File: src/rtl/prince_axis_frame_builder_if.sv
// rtl/prince_axis_frame_builder_if.sv - pair input port and AXI-Stream output port of the frame builder
interface prince_axis_frame_builder_if #(
  parameter int DATA_SIZE = 32
);
  logic                 in_valid;
  logic                 in_ready;
  logic [63:0]          in_plaintext;
  logic [127:0]         in_key;
  logic                 m_axis_tvalid;
  logic                 m_axis_tready;
  logic [DATA_SIZE-1:0] m_axis_tdata;
  logic                 m_axis_tlast;

  modport master (
    input  in_valid, in_plaintext, in_key, m_axis_tready,
    output in_ready, m_axis_tvalid, m_axis_tdata, m_axis_tlast
  );

  modport slave (
    output in_valid, in_plaintext, in_key, m_axis_tready,
    input  in_ready, m_axis_tvalid, m_axis_tdata, m_axis_tlast
  );
endinterface

File: src/rtl/prince_axis_frame_builder.sv
// rtl/prince_axis_frame_builder.sv - serializes plaintext+key pairs into 6-word PRINCE stream frames
// Define PRINCE_FRAME_DBUF_EN for a pending frame register (gapless back-to-back frames).
module prince_axis_frame_builder #(
  parameter int DATA_SIZE   = 32,
  parameter int FRAME_WORDS = 6
) (
  input  logic                        aclk,
  input  logic                        areset,
  prince_axis_frame_builder_if.master bus,
  output logic                        busy,
  output logic [15:0]                 frame_count
);
  localparam int         FRAME_BITS = DATA_SIZE * FRAME_WORDS;
  localparam logic [2:0] LAST_IDX   = 3'(FRAME_WORDS - 1);

  typedef enum logic {IDLE, SEND} state_t;

  state_t                state_q, state_d;
  logic [2:0]            idx_q, idx_d;
  logic [FRAME_BITS-1:0] frame_q, frame_d;
  logic [15:0]           count_q, count_d;
  logic                  ready_q, ready_d;
  logic                  accept, handshake, last_hs;
  logic [DATA_SIZE-1:0]  word;
  logic [FRAME_BITS-1:0] in_frame;
`ifdef PRINCE_FRAME_DBUF_EN
  logic [FRAME_BITS-1:0] pend_q, pend_d;
  logic                  pend_full_q, pend_full_d;
`endif

  // ready_q is the registered "can accept" flag; reset forces the port low in the reset cycle itself
  assign bus.in_ready = ready_q & ~areset;
  assign accept       = bus.in_valid & bus.in_ready;
  assign handshake    = (state_q == SEND) & bus.m_axis_tready;
  assign last_hs      = handshake & (idx_q == LAST_IDX);
  assign in_frame     = {bus.in_plaintext, bus.in_key};

  always_comb begin
    word = '0;
    for (int i = 0; i < FRAME_WORDS; i++) begin
      if (idx_q == i[2:0]) word = frame_q[FRAME_BITS-1-DATA_SIZE*i -: DATA_SIZE];
    end
  end

  always_comb begin
    state_d = state_q;
    idx_d   = idx_q;
    frame_d = frame_q;
    count_d = count_q;
`ifdef PRINCE_FRAME_DBUF_EN
    pend_d      = pend_q;
    pend_full_d = pend_full_q;
`endif
    case (state_q)
      IDLE: begin
        if (accept) begin
          frame_d = in_frame;
          idx_d   = 3'd0;
          state_d = SEND;
        end
      end
      SEND: begin
        if (last_hs) begin
          count_d = count_q + 16'd1;
          idx_d   = 3'd0;
`ifdef PRINCE_FRAME_DBUF_EN
          // Pending frame wins; otherwise a same-edge accept bypasses the pending register
          if (pend_full_q) begin
            frame_d     = pend_q;
            pend_full_d = 1'b0;
          end else if (accept) begin
            frame_d = in_frame;
          end else begin
            state_d = IDLE;
          end
`else
          state_d = IDLE;
`endif
        end else begin
          if (handshake) idx_d = idx_q + 3'd1;
`ifdef PRINCE_FRAME_DBUF_EN
          if (accept) begin
            pend_d      = in_frame;
            pend_full_d = 1'b1;
          end
`endif
        end
      end
    endcase
`ifdef PRINCE_FRAME_DBUF_EN
    ready_d = ~pend_full_d;
`else
    ready_d = (state_d == IDLE);
`endif
  end

  always_ff @(posedge aclk) begin
    if (areset) begin
      state_q <= IDLE;
      idx_q   <= 3'd0;
      frame_q <= '0;
      count_q <= 16'd0;
      ready_q <= 1'b1;
`ifdef PRINCE_FRAME_DBUF_EN
      pend_q      <= '0;
      pend_full_q <= 1'b0;
`endif
    end else begin
      state_q <= state_d;
      idx_q   <= idx_d;
      frame_q <= frame_d;
      count_q <= count_d;
      ready_q <= ready_d;
`ifdef PRINCE_FRAME_DBUF_EN
      pend_q      <= pend_d;
      pend_full_q <= pend_full_d;
`endif
    end
  end

  assign bus.m_axis_tvalid = (state_q == SEND);
  assign bus.m_axis_tlast  = (state_q == SEND) & (idx_q == LAST_IDX);
  assign bus.m_axis_tdata  = (state_q == SEND) ? word : '0;
  assign frame_count       = count_q;
`ifdef PRINCE_FRAME_DBUF_EN
  assign busy = (state_q == SEND) | pend_full_q;
`else
  assign busy = (state_q == SEND);
`endif
endmodule
File: src/flat_wrapper.sv
// flat-port wrapper written by rule: the top's interface ports become plain ports
module prince_axis_frame_builder_flat 
#(
  parameter int DATA_SIZE   = 32,
  parameter int FRAME_WORDS = 6
)
  (aclk, areset, busy, frame_count, bus_in_valid, bus_in_plaintext, bus_in_key, bus_m_axis_tready, bus_in_ready, bus_m_axis_tvalid, bus_m_axis_tdata, bus_m_axis_tlast);
  prince_axis_frame_builder_if #(.DATA_SIZE(DATA_SIZE)) bus_i ();
  input  logic aclk;
  input  logic areset;
  output logic busy;
  output logic [15:0] frame_count;
  input wire logic [$bits(bus_i.in_valid)-1:0] bus_in_valid;
  input wire logic [$bits(bus_i.in_plaintext)-1:0] bus_in_plaintext;
  input wire logic [$bits(bus_i.in_key)-1:0] bus_in_key;
  input wire logic [$bits(bus_i.m_axis_tready)-1:0] bus_m_axis_tready;
  output wire logic [$bits(bus_i.in_ready)-1:0] bus_in_ready;
  output wire logic [$bits(bus_i.m_axis_tvalid)-1:0] bus_m_axis_tvalid;
  output wire logic [$bits(bus_i.m_axis_tdata)-1:0] bus_m_axis_tdata;
  output wire logic [$bits(bus_i.m_axis_tlast)-1:0] bus_m_axis_tlast;
  assign bus_i.in_valid = bus_in_valid;
  assign bus_i.in_plaintext = bus_in_plaintext;
  assign bus_i.in_key = bus_in_key;
  assign bus_i.m_axis_tready = bus_m_axis_tready;
  assign bus_in_ready = bus_i.in_ready;
  assign bus_m_axis_tvalid = bus_i.m_axis_tvalid;
  assign bus_m_axis_tdata = bus_i.m_axis_tdata;
  assign bus_m_axis_tlast = bus_i.m_axis_tlast;
  prince_axis_frame_builder #(.DATA_SIZE(DATA_SIZE), .FRAME_WORDS(FRAME_WORDS)) u_core (.aclk(aclk), .areset(areset), .bus(bus_i), .busy(busy), .frame_count(frame_count));
endmodule
File: config.mk
export PLATFORM = asap7
export DESIGN_NAME = prince_axis_frame_builder_flat
export DESIGN_NICKNAME = d
export VERILOG_FILES = /design/src/rtl/prince_axis_frame_builder_if.sv /design/src/rtl/prince_axis_frame_builder.sv /design/src/flat_wrapper.sv
export SDC_FILE = /design/constraint.sdc
export NUM_CORES = 1
export LEC_CHECK = 0
export ABC_AREA = 1
export BUFFER_PORTS_ARGS = -buffer_cell BUFx3_ASAP7_75t_R
export CORE_ASPECT_RATIO = 1.1
export CORE_UTILIZATION = 35
export CORNER = TC
export DETAILED_ROUTE_END_ITERATION = 7
export GPL_TIMING_DRIVEN = 0
export PLACE_DENSITY_LB_ADDON = 0.2
export SLEW_MARGIN = 20
export SYNTH_ARGS = -nofsm -noshare
export SYNTH_HDL_FRONTEND = slang
export SYNTH_SLANG_ARGS = --single-unit
export TNS_END_PERCENT = 1
File: constraint.sdc
# times in ps, capacitances in fF
create_clock -name aclk -period 343 [get_ports aclk]
set_clock_uncertainty 15 [all_clocks]
set_input_delay 17.15 -clock aclk [delete_from_list [all_inputs] [get_ports aclk]]
set_output_delay 17.15 -clock aclk [all_outputs]
set_load 1 [all_outputs]
File: asap7_excerpts/config.mk
# From asap7/config.mk (excerpt)
# The design's config.mk overrides what is set with ?=.
export DONT_USE_CELLS          = *x1p*_ASAP7* *xp*_ASAP7*
export DONT_USE_CELLS          += SDF* ICG*
export IO_PLACER_H             ?= M4
export IO_PLACER_V             ?= M5
export PLACE_DENSITY ?= 0.60
export MIN_ROUTING_LAYER       ?= M2
export MIN_CLK_ROUTING_LAYER   ?= M4
export MAX_ROUTING_LAYER       ?= M7
File: asap7_excerpts/tech.lef
# From asap7/lef/asap7_tech_1x_201209.lef (excerpt)
LAYER M1
  TYPE ROUTING ;
  DIRECTION VERTICAL ;
  PITCH 0.036 ;
  WIDTH 0.018 ;
END M1
LAYER M2
  TYPE ROUTING ;
  DIRECTION HORIZONTAL ;
  WIDTH 0.018 ;
  PITCH 0.045 0.036 ;
END M2
LAYER M3
  TYPE ROUTING ;
  DIRECTION VERTICAL ;
  PITCH 0.036 ;
  WIDTH 0.018 ;
END M3
LAYER M4
  TYPE ROUTING ;
  DIRECTION HORIZONTAL ;
  PITCH 0.048 ;
  WIDTH 0.024 ;
END M4
LAYER M5
  TYPE ROUTING ;
  DIRECTION VERTICAL ;
  PITCH 0.048 ;
  WIDTH 0.024 ;
END M5
LAYER M6
  TYPE ROUTING ;
  DIRECTION HORIZONTAL ;
  PITCH 0.064 ;
  WIDTH 0.032 ;
END M6
LAYER M7
  TYPE ROUTING ;
  DIRECTION VERTICAL ;
  PITCH 0.064 ;
  WIDTH 0.032 ;
  TYPE ROUTING ;
  DIRECTION VERTICAL ;
END M7
# From asap7/lef/asap7sc7p5t_28_R_1x_220121a.lef (excerpt)
SITE asap7sc7p5t
  CLASS CORE ;
  SIZE 0.054 BY 0.270 ;
END asap7sc7p5t
File: asap7_excerpts/setRC.tcl
# From asap7/setRC.tcl (excerpt)
# Resistance in kohm and capacitance in fF, per um of wire. Final timing uses extracted values instead.
set_layer_rc -layer M2 -resistance 4.62311E-02 -capacitance 1.84542E-01
set_layer_rc -layer M3 -resistance 3.63251E-02 -capacitance 1.53955E-01
set_layer_rc -layer M4 -resistance 2.03083E-02 -capacitance 1.89434E-01
set_layer_rc -layer M5 -resistance 1.93005E-02 -capacitance 1.71593E-01
set_layer_rc -layer M6 -resistance 1.18619E-02 -capacitance 1.76146E-01
set_layer_rc -layer M7 -resistance 1.25311E-02 -capacitance 1.47030E-01
set_wire_rc -signal -resistance 3.23151E-02 -capacitance 1.73323E-01
set_wire_rc -clock -resistance 5.13971E-02 -capacitance 1.44549E-01
File: asap7_excerpts/cells.lib
/* Parts of the Liberty data used for synthesis and timing (excerpt, values as in the source). It
   holds, for a selection of cell families, the type with the most total area after synthesis of the
   first run. Some cells of the worst setup path after layout of the first run are included. Delay
   tables are given for some arcs of that path, cut to the rows and columns near its slews and
   loads. Where several tables fit an arc's edges, the slowest sets its delay; tables that set no
   delay on this path are left out. Units and nominal conditions, the same in each file, are given
   once. Everything else is left out. */
/* asap7/lib/NLDM/asap7sc7p5t_AO_RVT_TT_nldm_211120.lib.gz */
library (asap7sc7p5t_AO_RVT_TT_nldm_211120) {
  delay_model : table_lookup;
  capacitive_load_unit (1,ff);
  leakage_power_unit : "1pW";
  time_unit : "1ps";
  voltage_unit : "1V";
  nom_temperature : 25;
  nom_voltage : 0.7;
  operating_conditions (PVT_0P7V_25C) {
    process : 1;
    temperature : 25;
    voltage : 0.7;
  }
  lu_table_template (delay_template_7x7_x1) {
    variable_1 : input_net_transition;
    variable_2 : total_output_net_capacitance;
  }
  cell (AOI211x1_ASAP7_75t_R) {
    area : 0.17496;
    pin (Y) {
      direction : output;
      function : "(!A1 * !B * !C) + (!A2 * !B * !C)";
      timing () {
        related_pin : "B";
        timing_sense : negative_unate;
        timing_type : combinational;
        when : "(!A1 * A2 * !C)";
        cell_rise (delay_template_7x7_x1) {
          index_1 ("10, 20");
          index_2 ("1.44, 2.88");
          values ( \
            "18.4741, 26.8964", \
            "21.0094, 29.4314" \
          );
        }
      }
    }
    pin (A1) {
      direction : input;
      capacitance : 0.821352;
    }
    pin (A2) {
      direction : input;
      capacitance : 0.905058;
    }
    pin (B) {
      direction : input;
      capacitance : 0.880672;
    }
    pin (C) {
      direction : input;
      capacitance : 0.96419;
    }
  }
  cell (AOI22x1_ASAP7_75t_R) {
    area : 0.1458;
    leakage_power () {
      value : 176.342;
    }
    pin (Y) {
      direction : output;
      function : "(!A1 * !B1) + (!A1 * !B2) + (!A2 * !B1) + (!A2 * !B2)";
    }
    pin (A1) {
      direction : input;
      capacitance : 1.07125;
    }
    pin (A2) {
      direction : input;
      capacitance : 1.20547;
    }
    pin (B1) {
      direction : input;
      capacitance : 0.977455;
    }
    pin (B2) {
      direction : input;
      capacitance : 1.12135;
    }
  }
}
/* asap7/lib/NLDM/asap7sc7p5t_INVBUF_RVT_TT_nldm_220122.lib.gz */
library (asap7sc7p5t_INVBUF_RVT_TT_nldm_211120) {
  lu_table_template (delay_template_7x7_x1) {
    variable_1 : input_net_transition;
    variable_2 : total_output_net_capacitance;
  }
  cell (BUFx3_ASAP7_75t_R) {
    area : 0.08748;
    pin (Y) {
      direction : output;
      function : "A";
      timing () {
        related_pin : "A";
        timing_sense : positive_unate;
        timing_type : combinational;
        cell_fall (delay_template_7x7_x1) {
          index_1 ("10, 20, 40, 80");
          index_2 ("1.44, 2.88, 5.76, 11.52, 23.04");
          values ( \
            "18.3329, 20.5664, 24.3236, 30.9962, 43.6936", \
            "22.0225, 24.2364, 27.9728, 34.4761, 47.1618", \
            "28.2286, 30.5576, 34.4179, 41.1153, 53.6814", \
            "36.802, 39.3076, 43.3931, 50.3196, 63.009" \
          );
        }
      }
    }
    pin (A) {
      direction : input;
      capacitance : 0.62959;
    }
  }
  cell (INVx1_ASAP7_75t_R) {
    area : 0.04374;
    leakage_power () {
      value : 51.1588;
    }
    pin (Y) {
      direction : output;
      function : "!A";
    }
    pin (A) {
      direction : input;
      capacitance : 0.619928;
    }
  }
  cell (INVx2_ASAP7_75t_R) {
    area : 0.05832;
    pin (Y) {
      direction : output;
      function : "!A";
      timing () {
        related_pin : "A";
        timing_sense : negative_unate;
        timing_type : combinational;
        cell_fall (delay_template_7x7_x1) {
          index_1 ("20, 40, 80");
          index_2 ("1.44, 2.88");
          values ( \
            "9.59509, 12.9774", \
            "12.5998, 17.2747", \
            "16.4394, 22.9061" \
          );
        }
      }
    }
    pin (A) {
      direction : input;
      capacitance : 1.19281;
    }
  }
}
/* asap7/lib/NLDM/asap7sc7p5t_OA_RVT_TT_nldm_211120.lib.gz */
library (asap7sc7p5t_OA_RVT_TT_nldm_211120) {
  cell (OA21x2_ASAP7_75t_R) {
    area : 0.10206;
    leakage_power () {
      value : 177.822;
    }
    pin (Y) {
      direction : output;
      function : "(A1 * B) + (A2 * B)";
    }
    pin (A1) {
      direction : input;
      capacitance : 0.554684;
    }
    pin (A2) {
      direction : input;
      capacitance : 0.584891;
    }
    pin (B) {
      direction : input;
      capacitance : 0.572654;
    }
  }
}
/* asap7/lib/NLDM/asap7sc7p5t_SEQ_RVT_TT_nldm_220123.lib */
library (asap7sc7p5t_SEQ_RVT_TT_nldm_220123) {
  lu_table_template (delay_template_7x7) {
    variable_1 : input_net_transition;
    variable_2 : total_output_net_capacitance;
  }
  cell (DFFHQNx1_ASAP7_75t_R) {
    area : 0.2916;
    leakage_power () {
      value : 229.737;
    }
    pin (QN) {
      direction : output;
      function : "IQN";
    }
    pin (CLK) {
      direction : input;
      capacitance : 0.474736;
    }
    pin (D) {
      direction : input;
      capacitance : 0.558822;
    }
    ff (IQN,IQNN) {
      clocked_on : "CLK";
      next_state : "!D";
    }
  }
  cell (DFFHQNx2_ASAP7_75t_R) {
    area : 0.30618;
    pin (QN) {
      direction : output;
      function : "IQN";
      timing () {
        related_pin : "CLK";
        timing_sense : non_unate;
        timing_type : rising_edge;
        cell_rise (delay_template_7x7) {
          index_1 ("5, 10, 20");
          index_2 ("5.76, 11.52");
          values ( \
            "68.7304, 83.0843", \
            "70.4949, 84.8516", \
            "73.7333, 88.09" \
          );
        }
      }
    }
    pin (CLK) {
      direction : input;
      capacitance : 0.474859;
    }
    pin (D) {
      direction : input;
      capacitance : 0.559029;
    }
    ff (IQN,IQNN) {
      clocked_on : "CLK";
      next_state : "!D";
    }
  }
}
/* asap7/lib/NLDM/asap7sc7p5t_SIMPLE_RVT_TT_nldm_211120.lib.gz */
library (asap7sc7p5t_SIMPLE_RVT_TT_nldm_211120) {
  lu_table_template (delay_template_7x7_x1) {
    variable_1 : input_net_transition;
    variable_2 : total_output_net_capacitance;
  }
  cell (NAND2x2_ASAP7_75t_R) {
    area : 0.1458;
    pin (Y) {
      direction : output;
      function : "(!A) + (!B)";
      timing () {
        related_pin : "A";
        timing_sense : negative_unate;
        timing_type : combinational;
        cell_rise (delay_template_7x7_x1) {
          index_1 ("5, 10, 20");
          index_2 ("1.44, 2.88, 5.76");
          values ( \
            "10.308, 13.3441, 19.0595", \
            "12.0015, 14.9962, 20.89", \
            "15.6461, 18.69, 24.5359" \
          );
        }
      }
    }
    pin (A) {
      direction : input;
      capacitance : 1.92205;
    }
    pin (B) {
      direction : input;
      capacitance : 2.03952;
    }
  }
  cell (NOR2x2_ASAP7_75t_R) {
    area : 0.1458;
    pin (Y) {
      direction : output;
      function : "(!A * !B)";
      timing () {
        related_pin : "B";
        timing_sense : negative_unate;
        timing_type : combinational;
        cell_fall (delay_template_7x7_x1) {
          index_1 ("20, 40");
          index_2 ("5.76, 11.52");
          values ( \
            "20.0166, 29.4381", \
            "26.3428, 36.6075" \
          );
        }
      }
    }
    pin (A) {
      direction : input;
      capacitance : 1.93079;
    }
    pin (B) {
      direction : input;
      capacitance : 2.05083;
    }
  }
}
; ---- Cells and area after synthesis of the first run, for the excerpt's cell types
[synth_cells_by_type]
columns = cell_type, count, area_um2
row1 = DFFHQNx1, 213, 62.111
row2 = OA21x2, 383, 39.089
row3 = INVx1, 218, 9.535
row4 = AOI22x1, 51, 7.436
row5 = AOI211x1, 11, 1.925
row6 = NOR2x2, 6, 0.875
row7 = NAND2x2, 5, 0.729
row8 = BUFx3, 6, 0.525
row9 = INVx2, 3, 0.175
row10 = types not in the excerpt (20), 289, 27.104
row11 = total, 1185, 149.503

; ---- Slew, load and delay along the final worst setup path of the first run
; Loads are pin plus wire capacitance. Wire resistance can move a delay away from a plain table lookup.
[layout_path_start]
path_type = register to output
launch_clock_arrival_ps = 82.0
[layout_path_arcs]
columns = cell_type, arc, edges, wire_delay_in_ps, input_transition_ps, fanout, load_cap_fF, arc_delay_ps, t_out_ps
row1 = DFFHQNx2, CLK -> QN, rise -> rise, 0.0, 17.0, 5, 6.44, 74.0, 156.0
row2 = INVx2, A -> Y, rise -> fall, 0.6, 45.5, 2, 2.63, 17.1, 173.7
row3 = NAND2x2, A -> Y, fall -> rise, 0.2, 19.5, 3, 4.03, 20.7, 194.5
row4 = NOR2x2, B -> Y, rise -> fall, 0.4, 26.0, 5, 8.15, 24.5, 219.5
row5 = BUFx3, A -> Y, fall -> fall, 2.3, 36.6, 5, 6.36, 33.5, 255.3
row6 = AO22x1, A2 -> Y, fall -> fall, 0.8, 20.6, 1, 1.40, 31.6, 287.7
row7 = AOI211x1, B -> Y, fall -> rise, 0.2, 15.9, 1, 1.45, 19.9, 307.8
row8 = AOI21x1, A2 -> Y, rise -> fall, 0.3, 28.2, 1, 0.85, 12.6, 320.7
row9 = BUFx3, A -> Y, fall -> fall, 0.1, 20.8, 1, 1.22, 21.9, 342.7
[layout_capture]
t_arrival_ps = 342.8
required_ps = 310.8
slack_ps = -32.0

==> metrics, run 1 <==
status=complete, but fails checks; failing checks=hold timing, setup timing; drt initial violations=132; Starting Density=35.7%; warnings from Yosys=1; filler cell count=2342; Crit Path Category=reg2out; DRT antenna net count=0; dpl cells=1589; Rows=between 70 and 80; RSZ-0062 raised after global routing=yes; Hold Violations, Final=55; Compound-Gate Fraction of Synth Area=37.5%; Fin Hold WS=-7.97 ps; power share of the combinational group=28.7%; final WL=5140 um; Clk Latency, worst-skew pair=82 ps; HP Class=in2reg; Max Cap Viol=0; CP max stage cell=DFFHQNx2; reg2reg setup slack=-0.9 ps; area delta synth->final=59.4%; CTS tree=built; ANT cells=0; dpl ws=-20.2 ps; Crit Path Max Fanout=5; Avg WL per Cell=2.18 um; r2r startpoint=u_core.idx_q[0]$_SDFFE_PP0P_; Tmin final=375 ps; WP data arrival=343 ps; commonest cells after routing, fill and taps aside=788 x BUFx2, 383 x OA21x2, 270 x BUFx3, 217 x INVx1, 211 x DFFHQNx1; grt total ovfl=0; Seq/Total Area, Yosys=41.5%; syn_area_per_cell=0.126 um2; Psw=0.000553 W; XOR/XNOR Fraction of Synth Area=0%; WP buf/inv=3; cells after synthesis=approximately 1200; Root Driver=BUFx8; setup_tns=-824 ps; switching share of total power=between 20% and 30%; Simple-Gate Fraction of Synth Area=9.68%; Vias/cell=approximately 6.2; DP Wirelength=approximately 3600 um; Hold Path Sink=u_core.frame_q[151]$_SDFFE_PP0P_; Worst-Margin Slew=between 100 and 150 ps; CTS Buffer Depth=3; Crit. End Element=output pin; largest net degree at the start of global routing=24; mapped cell area=150 um2; Slew headroom=approximately two thirds; IO Port Bufs=around 250; IO Pins=248; Hold Path Origin=bus_in_plaintext[23]; crit start category=flip-flop; Final #Nets=between 2000 and 2500; Int Power=approximately 0.0015 W; PwrDens=8530 nW/um2; Reg power frac=41.7%; CP Data Required Time=between 300 and 400 ps; Via Count=14700; post-synthesis cell type count=29; Placed Area=176 um2; Max Slew Vio Count=0; Reg2Reg Capture Point=u_core.frame_count[3]$_SDFFE_PP0P_; Multi-input gate area=around 71 um2; Worst path max stage delay=74 ps; sequential cell area=a little over 60 um2; GRT Total Usage=11.0%; adder-cell share of the synthesized area=0%; PnR worst setup slack=-32.0 ps; Most common cell on crit path=BUFx3; share of cells above drive strength 1=69.7%; asr flop ratio synth=0%; maximum VDD drop=4200 uV; syn nets=1381; register bit total from synthesis=213; LEAKAGE=about 250 nW; core area=419 um2; number of global-route vias before repair=around 12000; final setup fails=33; Finished Cell Area=238 um2; commonest non-fill, non-tap cell in the layout=BUFx2; routability cong.=approximately 0.57; clock sink count=approximately 210; cell chain of the critical path=INVx2, NAND2x2, NOR2x2, BUFx3, AO22x1, AOI211x1, AOI21x1, BUFx3; Worst R2R Path Depth=11; Fmax=2.67 GHz; H-tree depth=1; Die Y-Extent=23.7 um; Remaining DRCs=0; hold path depth=5; fin crit share=109%; Die Wd=21.7 um; Clk pwr share=around 30%; Die ar.=514 um2; Clk pin slew, worst setup/hold paths=18 ps; critical path's top delay family=flip-flops; first-pass GRT wire length=6940 um; largest family of logic cells by synthesized area=compound AO/OA/AOI/OAI gates; CTS buffer count=14; Detailed Routing Iterations Pass 1=4; Finished Layout Cells=approximately 2400; Synth Flop Type=DFFHQNx1
-- flip-flops by register name, summed over array words and instances, names as in the netlist --
name,cells
u_core.idx_q,3
u_core.bus.m_axis_tvalid,1
u_core.frame_count,16
u_core.frame_q,192
u_core.ready_q,1
-- cell usage after synthesis (2+ instances only) --
master	count	area (um2)
NAND2x2	5	0.729
AOI21x1	38	4.43
NAND2x1	61	5.34
AND3x4	2	0.408
NOR2x1	19	1.66
NOR2x2	6	0.875
OA21x2	383	39.1
AO22x1	9	1.18
BUFx3	6	0.525
INVx2	3	0.175
NAND3x1	3	0.481
DFFHQNx1	213	62.1
AO21x1	6	0.525
OAI21x1	3	0.350
AOI211x1	11	1.92
OR3x1	2	0.175
AOI22x1	51	7.44
AND2x2	10	0.875
AO32x1	8	0.933
BUFx2	80	5.83
INVx1	218	9.54
OA211x2	2	0.233
AND3x1	33	2.89
NOR3x1	5	0.802
BUFx6f	4	0.583
-- metrics by stage --
stage                     util, %  power (W)  hold WS (ps)
after global routing         56.9    0.00208         -9.53
final                        56.9    0.00203         -7.97
after global placement       41.9    0.00128          26.3
after floorplan                 -    0.00117          13.0
after CTS                    49.6    0.00194         -60.1
after detailed placement     41.9    0.00128          26.3
-- worst max-delay path by stage --
stage	from	to	slack (ps)	cells after the start
after floorplan	u_core.idx_q[0]$_SDFFE_PP0P_	u_core.frame_count[3]$_SDFFE_PP0P_	59	9
after global placement	u_core.idx_q[0]$_SDFFE_PP0P_	bus_m_axis_tdata[14]	-19	8
after detailed placement	u_core.idx_q[0]$_SDFFE_PP0P_	bus_m_axis_tdata[14]	-20	8
after CTS	u_core.idx_q[0]$_SDFFE_PP0P_	bus_m_axis_tdata[18]	-33	8
after global routing	u_core.idx_q[0]$_SDFFE_PP0P_	bus_m_axis_tdata[15]	-42	8
final	u_core.idx_q[0]$_SDFFE_PP0P_	bus_m_axis_tdata[23]	-32	8
-- metal layers --
| layer | part of all wire [%] | wire length [um] | global-route usage (%) | up-vias |
|---|---|---|---|---|
| M7 | 0 | 0 | 0 | - |
| M6 | 0 | 0 | 0 | 0 |
| M5 | 4.1 | 210 | 2.79 | 0 |
| M4 | 7.1 | 367 | 2.46 | 175 |
| M3 | 50 | 2570 | 23.4 | 692 |
| M2 | 39 | 2000 | 24.7 | 7957 |
| M1 | - | - | - | 5910 |
-- worst reg2reg max path, stage delays in order, from the launching register on --
cell and delay, ps:
DFFHQNx2 74, INVx2 18, NAND2x2 21, BUFx3 23, NOR2x1 19, BUFx3 27, NAND2x2 30, INVx4 22
NAND2x2 20, NOR2x2 20, NAND2x2 18, AND3x4 27
-- power by group through the flow --
stage | Combinational, W | Clock (W) | Sequential (W)
detailed placement | 0.000407 | 0 | 0.000873
CTS | 0.000490 | 0.000604 | 0.000850
finish | 0.000583 | 0.000603 | 0.000849
global placement | 0.000406 | 0 | 0.000873
global route | 0.000606 | 0.000626 | 0.000850
floorplan | 0.000296 | 0 | 0.000872
-- final cells by class --
class / count / area share [%]
Buffer: 90 / 3.47
Clock inverter: 5 / 0.281
Inverter: 223 / 4.17
Multi-Input combinational cell: 660 / 29.9
Clock buffer: 19 / 2.12
Timing Repair Buffer: 990 / 32.1
Tap cell: 158 / 1.93
Sequential cell: 213 / 26.1
-- what timing repair did --
action                                 CTS  global route
endpoints found under the hold margin  200           196
cloned                                   3             1
setup buffers                           10            11
setup endpoints to repair               33            42
resized for setup                       55            14
hold buffers                           326           394
pin swaps                                9            10
-- cells by family (layout without fill, tap and decap cells) --
group	count (synthesis)	after routing
simple gates	148	149
flops	213	213
buf+inv	313	1327
compound gates	511	511
Note: power is estimated with default switching activity, not from simulation.
==> inputs of run 2 (changes only) <==
--- a/config.mk
+++ b/config.mk
@@ -8,7 +8,7 @@
 export ABC_AREA = 1
 export BUFFER_PORTS_ARGS = -buffer_cell BUFx3_ASAP7_75t_R
 export CORE_ASPECT_RATIO = 1.1
-export CORE_UTILIZATION = 35
+export CORE_UTILIZATION = 30
 export CORNER = TC
 export DETAILED_ROUTE_END_ITERATION = 7
 export GPL_TIMING_DRIVEN = 0
==> run 2 against run 1 <==
Compared with the run above: sequential share of layout area fell by 0.076 points; register-to-register slack improved by 21 ps; wire length is 5.4% higher; critical path type unchanged; core utilization is 8.4 points lower; die area grew 15%; clock-buffer cell count up 1; non-clock buffer count up 6; critical endpoint is now bus_m_axis_tdata[1]; the run still ends with hold timing, setup timing unresolved.
==> metrics, run 2 (same netlist as run 1, synthesis figures left out) <==
cell chain of the critical path=BUFx6f, NOR2x2, NAND2x2, INVx4, BUFx12f, AOI22x1, AND3x1, AOI21x1, BUFx3 (was INVx2, NAND2x2, NOR2x2, BUFx3, AO22x1, AOI211x1, AOI21x1, BUFx3); clock sink count=213 (unchanged); Avg WL per Cell=2.28 um (was 2.18 um); commonest cells after routing, fill and taps aside=799 x BUFx2, 383 x OA21x2, 263 x BUFx3, 217 x INVx1, 212 x DFFHQNx1 (was 788 x BUFx2, 383 x OA21x2, 270 x BUFx3, 217 x INVx1, 211 x DFFHQNx1); DRT antenna net count=0 (unchanged); Clk Latency, worst-skew pair=82 ps (about the same); Finished Layout Cells=2376 (was 2358); status=complete, but fails checks (unchanged); HP Class=in2reg (unchanged); CTS tree=built (unchanged); area delta synth->final=59.9% (was 59.4%); largest net degree at the start of global routing=21 (was 24); Detailed Routing Iterations Pass 1=4 (unchanged); Slew headroom=71.9% (was 65.8%); WP data arrival=337 ps (was 343 ps); LEAKAGE=252 nW (about the same); M2 WL=2130 um (was 2000 um); first-pass GRT wire length=7260 um (was 6940 um); dpl cells=1603 (was 1589); Rows=86 (was 79); Die Wd=23.3 um (was 21.7 um); Tmin final=369 ps (was 375 ps); Vias/cell=6.23 (was 6.25); Largest register FFs=192 (unchanged); GRT Total Usage=10.3% (was 11.0%); H-tree depth=1 (unchanged); CTS buffer count=15 (was 14); Crit Path Max Fanout=6 (was 5); failing checks=hold timing, setup timing (unchanged); setup_tns=-582 ps (was -824 ps); CP max stage cell=DFFHQNx2 (unchanged); Remaining DRCs=0 (unchanged); Starting Density=30.3% (was 35.7%); Max Cap Viol=0 (unchanged); sequential cell area=62.1 um2 (about the same); CTS Buffer Depth=3 (unchanged); Die ar.=592 um2 (was 514 um2); Worst-Margin Slew=90.0 ps (was 109 ps); M3 wire len=2700 um (was 2570 um); final WL=5420 um (was 5140 um); maximum VDD drop=3640 uV (was 4200 uV); DP Wirelength=3770 um (was 3570 um); RSZ-0062 raised after global routing=yes (unchanged); final setup fails=31 (was 33); Fmax=2.71 GHz (was 2.67 GHz); Fin Hold WS=-8.29 ps (was -7.97 ps); fin crit share=108% (was 109%); IO Pins=248 (unchanged); commonest non-fill, non-tap cell in the layout=BUFx2 (unchanged); Multi-input gate area=71.1 um2 (was 71.2 um2); Max Slew Vio Count=0 (unchanged); grt total ovfl=0 (unchanged); drt initial violations=132 (unchanged); core area=493 um2 (was 419 um2); Crit Path Category=reg2out (unchanged); M4 wire len=382 um (was 367 um); Worst path max stage delay=62 ps (was 74 ps); Root Driver=BUFx8 (unchanged); CP Data Required Time=311 ps (about the same); share of cells above drive strength 1=69.7% (about the same); Hold Violations, Final=46 (was 55); routability cong.=0.584 (was 0.568); Clk pin slew, worst setup/hold paths=17 ps (was 18 ps); IO Port Bufs=246 (unchanged); Final #Nets=2394 (was 2388); Crit. End Element=output pin (unchanged); Via Count=14800 (was 14700); PnR worst setup slack=-26.2 ps (was -32.0 ps); filler cell count=2727 (was 2342); crit start category=flip-flop (unchanged); ANT cells=0 (unchanged); PwrDens=8470 nW/um2 (was 8530 nW/um2); Most flops, register=u_core.frame_q (unchanged); number of global-route vias before repair=12400 (about the same); Die Y-Extent=25.4 um (was 23.7 um)
==> run 2: critical path, delay by kind of cell, from the launching register on <==
family / cells / cell delay [ps]
flops: 1 / 62
buf+inv: 4 / 87
compound gates: 2 / 32
simple gates: 3 / 63
==> run 2: what timing repair did <==
item                       CTS  global route
setup buffers               18             0
pin swaps                   11            10
hold buffers               332           397
gates cloned                 2             1
setup endpoints to repair   33            32
hold endpoints to repair   200           196
gates resized for setup     65            17
==> run 2: metal layers <==
metal  global-route usage, %  up-vias  share of wire [%]
M3                      21.6      743                 50
M2                      22.9     7955                 39
M4                      2.59      190                7.0
M7                         0        -                  0
M1                         -     5919                  -
M5                      2.59        2                3.9
M6                         0        0                  0
==> run 2: per-stage QoR <==
step / area, um2 / total power [W] / hold WS (ps) / setup slack [ps] / util (%)
floorplan: 150 / 0.00117 / 13.0 / 58.6 / -
global placement: 176 / 0.00129 / 27.5 / -26.5 / 35.7
detailed placement: 176 / 0.00129 / 27.9 / -30.4 / 35.7
CTS: 210 / 0.00194 / -61.1 / -28.2 / 42.5
global route: 239 / 0.00208 / -9.96 / -38.6 / 48.5
finish: 239 / 0.00202 / -8.29 / -26.2 / 48.5
==> run 2: report_power, final <==
| part | internal (W) | switching, W | total, W |
|---|---|---|---|
| Clock | 0.000301 | 0.000279 | 0.000580 |
| Sequential | 0.000832 | 0.0000173 | 0.000849 |
| Combinational | 0.000337 | 0.000257 | 0.000595 |
==> run 2: path summary, 6_finish.rpt <==
kind	slack, ps	from	to	cells after the start
worst min register to register	47	u_core.frame_count[12]$_SDFFE_PP0P_	u_core.frame_count[12]$_SDFFE_PP0P_	1
worst min-delay path	-8	bus_in_plaintext[38]	u_core.frame_q[166]$_SDFFE_PP0P_	5
worst max register to register	20	u_core.idx_q[1]$_SDFFE_PP0P_	u_core.frame_count[3]$_SDFFE_PP0P_	10
worst max-delay path	-26	u_core.idx_q[0]$_SDFFE_PP0P_	bus_m_axis_tdata[1]	9
==> run 2: layout make-up <==
| class | instances | area share, % |
|---|---|---|
| plain buffers | 90 | 3.59 |
| clock buffers | 20 | 2.06 |
| clock inverters | 3 | 0.195 |
| inverters | 223 | 4.15 |
| multi-input cells | 659 | 29.7 |
| flip-flops and latches | 213 | 26.0 |
| well taps | 172 | 2.10 |
| repair buffers | 996 | 32.2 |
==> inputs of run 3 (changes only) <==
--- a/config.mk
+++ b/config.mk
@@ -8,8 +8,9 @@
 export ABC_AREA = 1
 export BUFFER_PORTS_ARGS = -buffer_cell BUFx3_ASAP7_75t_R
 export CORE_ASPECT_RATIO = 1.1
-export CORE_UTILIZATION = 30
+export CORE_UTILIZATION = 56
 export CORNER = TC
+export CTS_CLUSTER_DIAMETER = 40
 export DETAILED_ROUTE_END_ITERATION = 7
 export GPL_TIMING_DRIVEN = 0
 export PLACE_DENSITY_LB_ADDON = 0.2
==> run 3 against run 2 <==
Compared with the run above: sequential power about the same; via count up 8.5%; worst hold slack worse by 16 ps; non-clock buffer count down 20; clock power about the same; worst setup slack worse by 23 ps; sequential cell count unchanged; critical path type unchanged; sequential share of layout area up 0.32 points; critical path depth unchanged; die area down 43%; core utilization up 41 points; the flow still finishes with violations (hold timing, setup timing); total power up 0.32%.
==> metrics, run 3 (same netlist as run 1, synthesis figures left out) <==
status=complete, but fails checks (unchanged); failing checks=hold timing, setup timing (unchanged); Largest register FFs=192 (unchanged); Reg power frac=41.9% (was 42.0%); crit start category=flip-flop (unchanged); Hold Path Sink=u_core.frame_q[56]$_SDFFE_PP0P_ (was u_core.frame_q[166]$_SDFFE_PP0P_); Worst-Margin Slew=96.0 ps (was 90.0 ps); Final #Nets=2385 (was 2394); Clk pwr share=28.6% (was 28.7%); Worst R2R Path Depth=12 (was 10); ANT cells=0 (unchanged); DRT antenna net count=0 (unchanged); filler cell count=885 (was 2727); H-tree depth=1 (unchanged); PwrDens=8600 nW/um2 (was 8470 nW/um2); HP Class=in2reg (unchanged); Remaining DRCs=0 (unchanged); CTS buffer count=25 (was 15); Starting Density=56.5% (was 30.3%); hold path depth=5 (unchanged); Avg WL per Cell=2.40 um (was 2.28 um); Slew headroom=70.0% (was 71.9%); Fin Hold WS=-24.1 ps (was -8.29 ps); Via Count=16100 (was 14800); Max Cap Viol=0 (unchanged); dpl ws=-8.19 ps (was -30.4 ps); clock sink count=213 (unchanged); Crit. End Element=output pin (unchanged); Most flops, register=u_core.frame_q (unchanged); final setup fails=35 (was 31); Tmin final=392 ps (was 369 ps); CP Data Required Time=311 ps (about the same); RSZ-0062 raised after global routing=yes (unchanged); r2r startpoint=u_core.idx_q[0]$_SDFFE_PP0P_ (was u_core.idx_q[1]$_SDFFE_PP0P_); CTS Buffer Depth=3 (unchanged); Die ar.=336 um2 (was 592 um2); Hold Path Origin=bus_in_key[56] (was bus_in_plaintext[38]); drt initial violations=266 (was 132); Max Slew Vio Count=0 (unchanged); PnR worst setup slack=-49.5 ps (was -26.2 ps); Detailed Routing Iterations Pass 1=4 (unchanged); CTS tree=built (unchanged); DP Wirelength=3020 um (was 3770 um); routability cong.=0.587 (was 0.584); final WL=5590 um (was 5420 um); Die Y-Extent=19.1 um (was 25.4 um); number of global-route vias before repair=13000 (was 12400); Int Power=0.00147 W (about the same); Root Driver=BUFx4 (was BUFx8); core area=265 um2 (was 493 um2); GRT Total Usage=15.9% (was 10.3%); Psw=0.000559 W (was 0.000554 W); first-pass GRT wire length=6690 um (was 7260 um); Vias/cell=6.90 (was 6.23); largest net degree at the start of global routing=13 (was 21); Reg2Reg Capture Point=u_core.frame_count[3]$_SDFFE_PP0P_ (unchanged); Crit Path Max Fanout=5 (was 6); WP data arrival=360 ps (was 337 ps); Clk pin slew, worst setup/hold paths=18 ps (was 17 ps); fin crit share=114% (was 108%); IO Pins=248 (unchanged); commonest cells after routing, fill and taps aside=787 x BUFx2, 383 x OA21x2, 263 x BUFx3, 217 x INVx1, 212 x DFFHQNx1 (was 799 x BUFx2, 383 x OA21x2, 263 x BUFx3, 217 x INVx1, 212 x DFFHQNx1); share of cells above drive strength 1=69.5% (was 69.7%); Rows=63 (was 86); Die Wd=17.6 um (was 23.3 um); IO Port Bufs=246 (unchanged); commonest non-fill, non-tap cell in the layout=BUFx2 (unchanged); Crit Path Category=reg2out (unchanged); area delta synth->final=57.9% (was 59.9%); LEAKAGE=248 nW (was 252 nW); grt total ovfl=0 (unchanged); switching share of total power=27.5% (was 27.4%); Hold Violations, Final=129 (was 46); Fmax=2.55 GHz (was 2.71 GHz); maximum VDD drop=6420 uV (was 3640 uV); power share of the combinational group=29.4% (about the same); reg2reg setup slack=-9 ps (was 20 ps); Clk Latency, worst-skew pair=99 ps (was 82 ps)
run 3: changes by cell type in the layout (fill, tap and decap cells not counted), moves of 3 or more:
| cell | change |
|---|---|
| BUFx8 | +19 |
| BUFx16f | -12 |
| BUFx2 | -12 |
| BUFx4f | +8 |
| BUFx6f | -4 |
| BUFx4 | +3 |
run 3: worst max-delay path by stage:
| stage | end | cells after the start | start |
|---|---|---|---|
| 5_1_grt | bus_m_axis_tdata[26] | 9 | u_core.idx_q[0]$_SDFFE_PP0P_ |
| 6_report | bus_m_axis_tdata[26] | 9 | u_core.idx_q[0]$_SDFFE_PP0P_ |
| 3_3_place_gp | bus_m_axis_tdata[9] | 8 | u_core.idx_q[0]$_SDFFE_PP0P_ |
| 2_1_floorplan | u_core.frame_count[3]$_SDFFE_PP0P_ | 9 | u_core.idx_q[0]$_SDFFE_PP0P_ |
| 4_1_cts | bus_m_axis_tdata[14] | 9 | u_core.idx_q[0]$_SDFFE_PP0P_ |
| 3_5_place_dp | bus_m_axis_tdata[9] | 8 | u_core.idx_q[0]$_SDFFE_PP0P_ |
run 3: cell type report:
type                    count  area (um2)  area share (%)
plain buffers              90        8.27            3.50
clock buffers              40        5.77            2.45
clock inverters             1      0.0729          0.0309
inverters                 223        9.94            4.21
multi-input cells         660        70.9            30.0
flip-flops and latches    213        62.1            26.3
well taps                 126        3.67            1.56
repair buffers            976        75.3            31.9
run 3: power groups by stage:
stage	sequential (W)	combinational (W)	clock, W
2_1_floorplan	0.000872	0.000296	0
3_3_place_gp	0.000873	0.000397	0
3_5_place_dp	0.000874	0.000400	0
4_1_cts	0.000850	0.000485	0.000566
5_1_grt	0.000853	0.000612	0.000593
6_report	0.000852	0.000598	0.000581
run 3: repair_timing:
item / 4_1_cts / 5_1_grt
hold buffers: 324 / 389
setup buffers: 14 / 1
hold endpoints to repair: 204 / 200
gates resized for setup: 56 / 8
endpoints found under the setup margin: 33 / 39
pin swaps: 12 / 5
gates cloned: 3 / 0
run 3: stage by stage:
step                total power (W)  area [um2]  util (%)  TNS (ps)  instances
global route                0.00206         236      89.2     -1584       2329
global placement            0.00127         175      66.0     -70.2       1557
detailed placement          0.00127         175      66.0     -41.4       1557
CTS                         0.00190         207      78.3     -1154       1939
finish                      0.00203         236      89.2     -1366       2329
floorplan                   0.00117         150         -         0       1185
run 3: routing by layer:
layer	GRT usage (%)	vias to the layer above	wire length [um]
M3	34.6	1524	2910
M2	34.9	8281	1560
M6	0	0	11
M4	3.35	344	777
M7	0	-	0
M1	-	5910	-
M5	3.97	4	332
run 3: worst max-delay path, stage by stage (launching register included):
cell      delay [ps]
DFFHQNx2          72
BUFx6f            26
INVx4              8
NAND2x2           12
NOR2x2            24
BUFx6f            28
AO32x1            32
NOR2x1            18
AOI21x1           15
BUFx3             22
